### src/rtl/arith_result_serializer.sv
// Captures one operand/result frame from the 3-bit arithmetic unit and replays it as tagged beats.
// Optional build macro ARITH_SER_DIVZ_SKIP_EN: divide-by-zero frames stop after the product beat.
module arith_result_serializer #(
  parameter int OP_W  = 3,
  parameter int CNT_W = 8
) (
  input  logic              clk,
  input  logic              rst_n,
  input  logic              in_valid,
  output logic              in_ready,
  input  logic [OP_W-1:0]   a,
  input  logic [OP_W-1:0]   b,
  input  logic [OP_W:0]     y_sum,
  input  logic [OP_W-1:0]   y_diff,
  input  logic [2*OP_W-2:0] y_prod,
  input  logic [OP_W-1:0]   y_quot,
  input  logic [OP_W-1:0]   y_rem,
  output logic              out_valid,
  input  logic              out_ready,
  output logic [2*OP_W-2:0] out_data,
  output logic [2:0]        out_tag,
  output logic              out_last,
  output logic              out_err,
  output logic [CNT_W-1:0]  frame_cnt
);

  localparam int DW = 2*OP_W-1;

  // Handshakes: a transfer happens on a rising clk edge where valid && ready are both high;
  // valid never waits on ready, and a beat's payload holds until it transfers.
  typedef enum logic {IDLE, SEND} state_t;

  state_t             state, state_nxt;
  logic [2:0]         idx, idx_nxt;
  logic [OP_W:0]      cap_sum;
  logic [OP_W-1:0]    cap_diff;
  logic [2*OP_W-2:0]  cap_prod;
  logic [OP_W-1:0]    cap_quot;
  logic [OP_W-1:0]    cap_rem;
  logic               cap_dz;
  logic               accept;
  logic               frame_done;
  logic [2:0]         last_idx;

  always_comb begin
    state_nxt  = state;
    idx_nxt    = idx;
    in_ready   = 1'b0;
    out_valid  = 1'b0;
    out_data   = '0;
    out_tag    = '0;
    out_last   = 1'b0;
    out_err    = 1'b0;
    accept     = 1'b0;
    frame_done = 1'b0;
    last_idx   = 3'd4;
`ifdef ARITH_SER_DIVZ_SKIP_EN
    if (cap_dz) last_idx = 3'd2;
`endif
    case (state)
      IDLE: begin
        in_ready = 1'b1;
        if (in_valid) begin
          accept    = 1'b1;
          state_nxt = SEND;
          idx_nxt   = 3'd0;
        end
      end
      SEND: begin
        out_valid = 1'b1;
        out_tag   = idx;
        out_last  = (idx == last_idx);
        case (idx)
          3'd0: out_data = DW'(cap_sum);
          3'd1: out_data = DW'(cap_diff);
          3'd2: out_data = cap_prod;
          // Quotient/remainder are undefined upstream when B=0, so they are forced to zero.
          3'd3: begin
            out_err  = cap_dz;
            out_data = cap_dz ? '0 : DW'(cap_quot);
          end
          3'd4: begin
            out_err  = cap_dz;
            out_data = cap_dz ? '0 : DW'(cap_rem);
          end
          default: out_data = '0;
        endcase
        if (out_ready) begin
          if (out_last) begin
            frame_done = 1'b1;
            state_nxt  = IDLE;
            idx_nxt    = 3'd0;
          end else begin
            idx_nxt = idx + 3'd1;
          end
        end
      end
      default: state_nxt = IDLE;
    endcase
  end

  always_ff @(posedge clk or negedge rst_n) begin
    if (!rst_n) begin
      state     <= IDLE;
      idx       <= '0;
      cap_sum   <= '0;
      cap_diff  <= '0;
      cap_prod  <= '0;
      cap_quot  <= '0;
      cap_rem   <= '0;
      cap_dz    <= 1'b0;
      frame_cnt <= '0;
    end else begin
      state <= state_nxt;
      idx   <= idx_nxt;
      if (accept) begin
        cap_sum  <= y_sum;
        cap_diff <= y_diff;
        cap_prod <= y_prod;
        cap_quot <= y_quot;
        cap_rem  <= y_rem;
        cap_dz   <= (b == '0);
      end
      if (frame_done) frame_cnt <= frame_cnt + CNT_W'(1);
    end
  end

  // Upstream contract: sum and difference presented with a frame match its operands.
  sum_diff_consistent: assert property (@(posedge clk) disable iff (!rst_n)
    (in_valid && in_ready) |-> ((y_sum == ((OP_W+1)'(a) + (OP_W+1)'(b))) && (y_diff == a - b)));

endmodule

### config.mk
export PLATFORM = asap7
export DESIGN_NAME = arith_result_serializer
export DESIGN_NICKNAME = d
export VERILOG_FILES = /design/src/rtl/arith_result_serializer.sv
export SDC_FILE = /design/constraint.sdc
export NUM_CORES = 1
export LEC_CHECK = 0
export ABC_CLOCK_PERIOD_IN_PS = 700
export BUFFER_PORTS_ARGS = -buffer_cell BUFx2_ASAP7_75t_R
export CAP_MARGIN = 30
export CORE_ASPECT_RATIO = 0.6
export CORE_UTILIZATION = 58
export CORNER = WC
export CTS_CLUSTER_DIAMETER = 15
export DETAILED_ROUTE_END_ITERATION = 12
export MAX_ROUTING_LAYER = M5
export PLACE_DENSITY_LB_ADDON = 0.3
export SYNTH_ARGS = -nofsm -noshare
export SYNTH_HDL_FRONTEND = slang
export SYNTH_SLANG_ARGS = --single-unit
### constraint.sdc
# times in ps, capacitances in fF
create_clock -name clk -period 700 [get_ports clk]
set_input_delay 0 -clock clk [delete_from_list [all_inputs] [get_ports clk]]
set_output_delay 0 -clock clk [all_outputs]
set_load 1 [all_outputs]
==> results of run 1 <==
timing repair:
item	in CTS	in global routing
setup buffers	0	0
hold buffers	52	4
endpoints found under the hold margin	53	4
worst max-delay path, stage by stage, from the launching register on:
cell and delay, ps:
DFFASRHQNx1 178, INVx3 50, OR5x1 117, OR3x1 63, XNOR2x2 47
flip-flops by register name, indices dropped and copies added, names as in the netlist:
register	count
state	1
idx	3
cap_sum	4
frame_cnt	8
cap_rem	3
cap_quot	3
cap_diff	3
cap_prod	5
cap_dz	1
worst min path at each step:
stage,endpoint,slack (ps),cells after the start
2_1_floorplan,cap_diff[0],-28,0
3_3_place_gp,cap_quot[0],36,2
3_5_place_dp,cap_rem[0],36,2
4_1_cts,cap_rem[0],2,4
5_1_grt,cap_prod[1],0.2,4
6_report,cap_sum[0],0.5,3
metal layers:
metal | share of wire, % | up-vias | routed length [microns] | track usage [%]
M7 | 0 | - | 0 | -
M1 | - | 787 | - | -
M4 | 12 | 32 | 63 | 3.35
M5 | 4.2 | 0 | 22 | 2.88
M3 | 48 | 173 | 248 | 17.2
M2 | 35 | 1067 | 183 | 20.8
M6 | 0 | 0 | 0 | -
power by group:
| group | leakage, nW | internal (mW) | switching, mW |
|---|---|---|---|
| Clock | 12.3 | 0.0141 | 0.0130 |
| Combinational | 244 | 0.0552 | 0.0418 |
| Sequential | 74.6 | 0.0685 | 0.0216 |
| Total | 331 | 0.138 | 0.0764 |
per-stage QoR:
step	cells	setup WS (ps)	utilization (%)
finish	333	212	83.5
global route	333	203	83.5
CTS	329	218	82.8
detailed placement	270	223	71.6
global placement	270	225	71.6
floorplan	200	314	-
cells by family (layout without fill, tap and decap cells):
| family | count (synthesis) | in the layout |
|---|---|---|
| compound gates | 42 | 42 |
| xor+xnor | 7 | 7 |
| flops | 31 | 31 |
| buf+inv | 33 | 130 |
| other cells | 1 | 31 |
| simple gates | 56 | 56 |
cells in the final DEF (no fill, tap or decap), types with 2 or more instances in the layout:
cell	Yosys	layout
TIEHIx1	1	31
AO32x1	3	3
NOR2x1	18	18
NAND2x1	2	2
AOI21x1	2	2
OAI21x1	3	3
XNOR2x1	3	3
XNOR2x2	4	4
INVx1	21	21
OR4x1	8	8
AND2x2	7	7
AO21x1	23	23
OR3x1	8	8
OA21x2	6	6
OA211x2	2	2
BUFx2	9	106
DFFASRHQNx1	31	31
OR5x1	2	2
AND3x1	9	9
layout make-up:
class	count	area, sq um
repair buffers	101	7.36
fillers	204	6.65
clock buffers	7	0.744
flip-flops and latches	31	11.8
inverters	22	0.991
multi-input cells	105	10.5
well taps	36	1.05
tie cells	31	1.36
==> results.py, run 1 <==
metrics = {
    "critical_path": {
        "crit_type": "flop to flop",
        "worstPathMaxFanout": 15,
        "startpoint_type": "flop",
        "end_kind": "flop",
        "reg2reg_to": "frame_cnt[2]",
        "cp.required_ps": 744,
        "arrival_ps": 532,
        "rrSetupSlack_ps": 212,
        "worst_setup_path_startpoint": "idx[1]",
        "worstReg2RegStart": "idx[1]",
        "reg2reg_depth": 4,
        "crit_path_end": "frame_cnt[2]",
    },
    "timing": {
        "rsz0062_at_grt": "false",
        "tightest_slew_ps": 207,
        "finalHoldViolCount": 0,
        "finalCritPeriodShare_pct": 69.8,
        "finalSetupTns_ps": 0,
        "finalSetupViolCount": 0,
        "timing.fmax_ghz": 2.05,
        "fin_crit_ps": 488,
        "slew_viol_final": 0,
        "hold_ws_ps": 0.527,
        "finClkSkew_ps": 7.15,
        "slew_headroom_pct": 35.3,
    },
    "clock_network": {
        "clock-sinks": 31,
        "cts_max_path_buffers": 2,
        "h-tree-depth": 2,
        "numCtsBuffers": 5,
        "ctsResizeCount": 0,
        "cts_tree": "done",
        "clk_pin_slew_ps": 44,
        "clk_latency_ps": 73,
        "cts_root_buf": "BUFx2",
    },
    "cells_and_area": {
        "fin_area_sq_um": 33.8,
        "drive_gt1_share_pct": 43.4,
        "fin_nets": 325,
        "syn2layout_area_growth_pct": 39.4,
        "num_antenna_cells": 0,
    },
    "floorplan": {
        "die-area_sq_um": 72.4,
        "die_width_microns": 10.3,
        "initial_utilization_pct": 59.9,
        "ios": 48,
        "core_sq_um": 40.4,
        "fp.dieH_microns": 7.01,
        "row_count": 18,
    },
    "synth": {
        "postSynth.asyncResetShare_pct": 100,
        "synth.most_common_cell": "DFFASRHQNx1",
        "synthDistinctLibCells": 27,
        "synth-adder-area-share_pct": 0,
        "synth-compound-area-share_pct": 17.6,
        "syn_avg_cell_area_sq_um": 0.142,
        "syn_inst": 170,
        "synth-main-ff-cell": "DFFASRHQNx1",
        "synth_common_cells": "DFFASRHQNx1, AO21x1, INVx1",
        "synth-xor-area-share_pct": 4.82,
        "synth_warnings": 1,
        "synthesis.area_sq_um": 24.2,
        "yosysSeqAreaShare_pct": 48.5,
        "synth_seq_cells": 31,
        "synth_top_area_share_pct": 48.5,
        "synth_top_area_cell": "DFFASRHQNx1",
        "ys_top_cells_by_area": "DFFASRHQNx1, AO21x1, NOR2x1, INVx1, OR4x1",
        "synth-simple-area-share_pct": 21.0,
        "synth_comb_area_leader": "simple AND/OR/NAND/NOR gates",
    },
    "power": {
        "total_power_mw": 0.215,
        "powerDensity_mw_per_mm2": 6350,
        "peakVddDrop_mv": 2.18,
        "p_leak_nw": 331,
    },
    "drt": {
        "drtIter0Drc": 32,
        "drc": 0,
        "vias": 2059,
        "routed_wl_microns": 518,
        "wl_per_cell_microns": 1.56,
        "avgViaCountPerCell": 6.18,
        "drt.antenna.violating_nets": 0,
        "drt_pre_antenna_iters": 3,
    },
    "global_route": {
        "grt_max_degree": 32,
        "grt_pass1_vias": 1917,
        "grt_pass1_wl_microns": 856,
        "grt_usage_pct": 11.7,
        "gr-total-overflow": 0,
    },
    "placed_design": {
        "hpwl_microns": 345,
        "dpl_cell_area_sq_um": 28.9,
        "place_congestion": 0.559,
        "portBuffers": 44,
    },
    "run_status": {
        "outcome": "finished, final reports clean",
    },
    "flow_run": {
        "maxCapViolations": 0,
    },
    "worst_hold_path": {
        "min_path_type": "input pin to asynchronous set/reset pin",
    },
}
No activity file was read; power rests on OpenSTA's default activity.
==> inputs of run 2 (changes only) <==
- ABC_CLOCK_PERIOD_IN_PS: 700 -> 400
- CORE_UTILIZATION: 58 -> 48
- clock period: 700 -> 400 ps (I/O delays scaled with it)
==> run 2 against run 1 <==
Effect of this change:
- the run now ends with hold timing, setup timing unresolved
- sequential share of layout area is 1.6 points lower
- first-iteration DRC count rose by 59%
- clock-buffer cell count up 1
- clock power rose by 79%
- critical endpoint is now out_data[2]
==> results.py, run 2 (same netlist as run 1, synthesis figures left out) <==
metrics = {
    "timing": {
        "tightest_slew_ps": 213,
        "hold_ws_ps": -5.17,
        "finalHoldViolCount": 5,
        "rsz0062_at_grt": "true",
        "finalCritPeriodShare_pct": 103,
        "finClkSkew_ps": 6.40,
        "fin_crit_ps": 410,
        "timing.fmax_ghz": 2.44,
        "slew_viol_final": 0,
        "slew_headroom_pct": 33.6,
        "finalSetupViolCount": 2,
        "setup_ws_ps": -10.1,
    },
    "run_status": {
        "outcome": "finished with violations",
        "violations": "hold timing, setup timing",
    },
    "floorplan": {
        "fp.dieH_microns": 7.50,
        "die-area_sq_um": 83.8,
        "initial_utilization_pct": 49.1,
        "die_width_microns": 11.2,
        "row_count": 20,
        "ios": 48,
        "core_sq_um": 49.3,
    },
    "global_route": {
        "gr-total-overflow": 0,
        "grt_usage_pct": 10.7,
        "grt_pass1_wl_microns": 886,
        "grt_pass1_vias": 1944,
        "grt_max_degree": 32,
    },
    "power": {
        "peakVddDrop_mv": 4.64,
        "p_leak_nw": 359,
        "powerDensity_mw_per_mm2": 11100,
    },
    "cells_and_area": {
        "final-seq-area_sq_um": 11.8,
        "multi_input_area_sq_um": 10.5,
        "fillCellCount": 285,
        "syn2layout_area_growth_pct": 46.2,
        "final_cell_mix": "BUFx2, DFFASRHQNx1, TIEHIx1",
        "post-route-util_pct": 71.9,
        "fin_area_sq_um": 35.4,
        "drive_gt1_share_pct": 47.3,
        "layout.cells.non_filler": 355,
        "top_regs": "frame_cnt x8, cap_prod x5, cap_sum x4",
        "fin_nets": 342,
        "largest_reg_flops": 8,
        "regMostFlops": "frame_cnt",
        "layout_commonest_cell": "BUFx2",
        "num_antenna_cells": 0,
    },
    "drt": {
        "wl_m3_microns": 257,
        "drt_pre_antenna_iters": 4,
        "routed_wl_microns": 546,
        "wl_per_cell_microns": 1.54,
        "vias": 2056,
        "m2_length_microns": 204,
        "dr_wl_m4_microns": 54,
        "drtIter0Drc": 51,
        "avgViaCountPerCell": 5.79,
        "drt.antenna.violating_nets": 0,
        "drc": 0,
    },
    "clock_network": {
        "numCtsBuffers": 5,
        "cts_max_path_buffers": 2,
        "clock-sinks": 31,
        "clk_latency_ps": 74,
        "h-tree-depth": 2,
        "cts_tree": "done",
        "cts_root_buf": "BUFx2",
        "clk_pin_slew_ps": 46,
    },
    "placed_design": {
        "dpl_cell_area_sq_um": 29.7,
        "place_congestion": 0.567,
        "hpwl_microns": 375,
        "portBuffers": 44,
        "dp.cells": 282,
    },
    "critical_path": {
        "end_kind": "output pin",
        "crit_type": "flop to output pin",
        "startpoint_type": "flop",
        "reg2reg_depth": 4,
        "arrival_ps": 410,
        "worstPathMaxFanout": 14,
        "cp.required_ps": 400,
    },
    "worst_hold_path": {
        "min_path_type": "input pin to asynchronous set/reset pin",
    },
    "flow_run": {
        "maxCapViolations": 0,
    },
}
-- run 2: where the power goes --
group          total (mW)  switching, mW  internal [mW]
clock network      0.0484         0.0235         0.0249
registers           0.145         0.0252          0.120
logic               0.201         0.0907          0.110
total               0.394          0.139          0.254
-- run 2: what timing repair did --
item                                   CTS  global route
setup endpoints to repair                5             5
gates resized for setup                  9             4
endpoints found under the hold margin   53            10
setup buffers                            2             1
pin swaps                                0             0
hold buffers                            52            10
-- run 2: metrics by stage --
step / power, mW / setup TNS [ps] / setup slack [ps] / hold WS, ps
final: 0.394 / -10.6 / -10.1 / -5.17
after detailed placement: 0.329 / 0 / 17.4 / 36.2
after global placement: 0.326 / 0 / 26.1 / 36.2
after floorplan: 0.283 / 0 / 14.0 / -28.2
after CTS: 0.390 / -9.03 / -9.03 / 0.188
after global routing: 0.409 / -48.0 / -23.1 / 0.440
-- run 2: routing by layer --
layer	up-vias	GRT usage, %	part of all wire (%)
M1	821	-	-
M2	1073	18.5	37
M3	127	16.0	47
M4	35	2.73	9.9
M5	0	2.97	5.5
M6	0	-	0
M7	-	-	0
-- run 2: area by class of cell --
class	count	area share (%)
Tie cell	31	3.83
Timing Repair Buffer	118	24.9
Inverter	22	2.92
Sequential cell	31	33.2
Clock buffer	8	2.22
Multi-Input combinational cell	105	29.7
Tap cell	40	3.29
-- run 2: worst max-delay path, cell delays in order (launching register included) --
cell	delay [ps]
DFFASRHQNx1	111
BUFx6f	46
NAND2x1	14
OA211x2	52
AO21x1	35
AO32x1	47
BUFx3	30
-- run 2: final timing paths --
path,from,to,slack [ps]
max,idx[1],out_data[2],-10
min,rst_n,cap_sum[3],-5
max reg2reg,idx[1],frame_cnt[6],22
min reg2reg,cap_diff[0],cap_diff[0],104
max in group asynchronous,rst_n,idx[2],342
min in group clk,y_diff[1],cap_diff[1],4
==> inputs of run 3 (changes only) <==
- CAP_MARGIN: 30 -> not set
- HOLD_SLACK_MARGIN: not set -> 15.0
==> run 3 against run 2 <==
Effect of this change:
- the run ends with setup timing unresolved
- core utilization rose by 1.8 points
- die area did not move
- largest cell class unchanged
- clock power barely moved
- critical path type unchanged
==> results.py, run 3 (same netlist as run 1, synthesis figures left out) <==
metrics = {
    "run_status": {
        "outcome": "finished with violations",
        "violations": "setup timing",
    },
    "floorplan": {
        "die-area_sq_um": 83.8,
        "die_width_microns": 11.2,
        "ios": 48,
        "fp.dieH_microns": 7.50,
        "initial_utilization_pct": 49.1,
        "core_sq_um": 49.3,
        "row_count": 20,
    },
    "drt": {
        "wl_m3_microns": 274,
        "drt_pre_antenna_iters": 5,
        "m2_length_microns": 204,
        "dr_wl_m4_microns": 56,
        "top_layer": "M5",
        "drt.antenna.violating_nets": 0,
        "vias": 2167,
        "drc": 0,
        "routed_wl_microns": 561,
        "wl_per_cell_microns": 1.53,
        "drtIter0Drc": 59,
        "avgViaCountPerCell": 5.90,
    },
    "critical_path": {
        "critPathMaxStageDelay_ps": 111,
        "rrSetupSlack_ps": 3,
        "worstReg2RegStart": "state",
        "worstPathMaxFanout": 14,
        "reg2reg_to": "frame_cnt[2]",
        "crit_chain": "BUFx6f, NAND2x1, OA211x2, AO21x1, AO32x1, BUFx3",
        "critPathSlowestCell": "DFFASRHQNx1",
        "end_kind": "output pin",
        "reg2reg_depth": 4,
        "crit_buf_inv": 2,
        "arrival_ps": 410,
        "cp.required_ps": 400,
        "crit_type": "flop to output pin",
        "crit_family": "compound AO/OA/AOI/OAI gates",
        "startpoint_type": "flop",
    },
    "timing": {
        "slew_viol_final": 0,
        "timing.fmax_ghz": 2.44,
        "finalHoldViolCount": 0,
        "finalSetupViolCount": 2,
        "finalSetupTns_ps": -12.0,
        "rsz0062_at_grt": "true",
        "setup_ws_ps": -10.3,
        "fin_crit_ps": 410,
        "tightest_slew_ps": 210,
        "finalCritPeriodShare_pct": 103,
        "finClkSkew_ps": 6.59,
        "hold_ws_ps": 18.7,
        "slew_headroom_pct": 34.3,
    },
    "clock_network": {
        "clk_latency_ps": 75,
        "cts_max_path_buffers": 2,
        "h-tree-depth": 2,
        "clock-sinks": 31,
        "cts_tree": "done",
        "clk_pin_slew_ps": 46,
        "cts_root_buf": "BUFx2",
        "numCtsBuffers": 5,
    },
    "cells_and_area": {
        "largest_reg_flops": 8,
        "top_regs": "frame_cnt x8, cap_prod x5, cap_sum x4",
        "regMostFlops": "frame_cnt",
        "num_antenna_cells": 0,
        "post-route-util_pct": 73.6,
        "drive_gt1_share_pct": 49.2,
        "layout.cells.non_filler": 367,
        "layout_commonest_cell": "BUFx2",
        "final_cell_mix": "BUFx2, DFFASRHQNx1, TIEHIx1",
        "fin_nets": 354,
        "syn2layout_area_growth_pct": 49.9,
    },
    "flow_run": {
        "maxCapViolations": 0,
    },
    "worst_hold_path": {
        "min_path_type": "input pin to flop",
        "hp-start": "b[0]",
        "min_delay_path_depth": 6,
        "hold_path_end": "cap_dz",
    },
    "power": {
        "peakVddDrop_mv": 4.84,
        "p_leak_nw": 373,
        "powerDensity_mw_per_mm2": 11500,
    },
    "global_route": {
        "grt_pass1_vias": 2111,
        "grt_max_degree": 32,
        "gr-total-overflow": 0,
        "grt_pass1_wl_microns": 934,
        "grt_usage_pct": 11.2,
    },
    "placed_design": {
        "dp.cells": 282,
        "portBuffers": 44,
        "pre_cts_ws_ps": 17.4,
        "place_congestion": 0.567,
        "hpwl_microns": 375,
    },
}
run 3: metal layers:
metal  up-vias  track usage (%)
M1         845                -
M4          37             2.68
M6           0                -
M3         143             17.4
M5           0             3.02
M2        1142             19.1
M7           -                -
run 3: worst max-delay path by stage:
| stage | from | to | slack [ps] | depth (start not counted) |
|---|---|---|---|---|
| 2_1_floorplan | idx[1] | frame_cnt[6] | 14 | 5 |
| 5_1_grt | idx[1] | out_data[2] | -23 | 6 |
| 3_5_place_dp | state | idx[0] | 17 | 5 |
| 6_report | idx[1] | out_data[2] | -10 | 6 |
| 3_3_place_gp | state | idx[0] | 26 | 5 |
| 4_1_cts | idx[1] | out_data[2] | -9 | 6 |
run 3: layout make-up:
cell class,count,area [sq um]
Multi-Input combinational cell,105,10.5
Tie cell,31,1.36
Sequential cell,31,11.8
Tap cell,40,1.17
Clock buffer,8,0.787
Fill cell,291,13.0
Timing Repair Buffer,130,9.68
Inverter,22,1.04
run 3: worst register-to-register path, stage by stage, from the launching register on:
cell and delay [ps]:
DFFASRHQNx1 106, BUFx2 40, OR5x1 112, OR3x1 65, XNOR2x2 48
run 3: what timing repair did:
item                                    in CTS  in global routing
setup buffers                                2                  2
resized for setup                            9                  4
endpoints found under the setup margin       5                  5
hold endpoints to repair                    54                  0
hold buffers                                73                  0
run 3: per-stage QoR:
step / power, mW / instance area [sq um]
6_report: 0.417 / 36.3
5_1_grt: 0.433 / 36.3
4_1_cts: 0.412 / 36.1
3_5_place_dp: 0.329 / 29.7
3_3_place_gp: 0.326 / 29.7
2_1_floorplan: 0.283 / 25.5
run 3: report_power, final:
part | total (mW) | internal (mW) | leakage, nW | switching [mW]
combinational | 0.224 | 0.127 | 286 | 0.0968
clock | 0.0485 | 0.0249 | 12.3 | 0.0236
sequential | 0.145 | 0.120 | 74.6 | 0.0251
total | 0.417 | 0.271 | 373 | 0.146
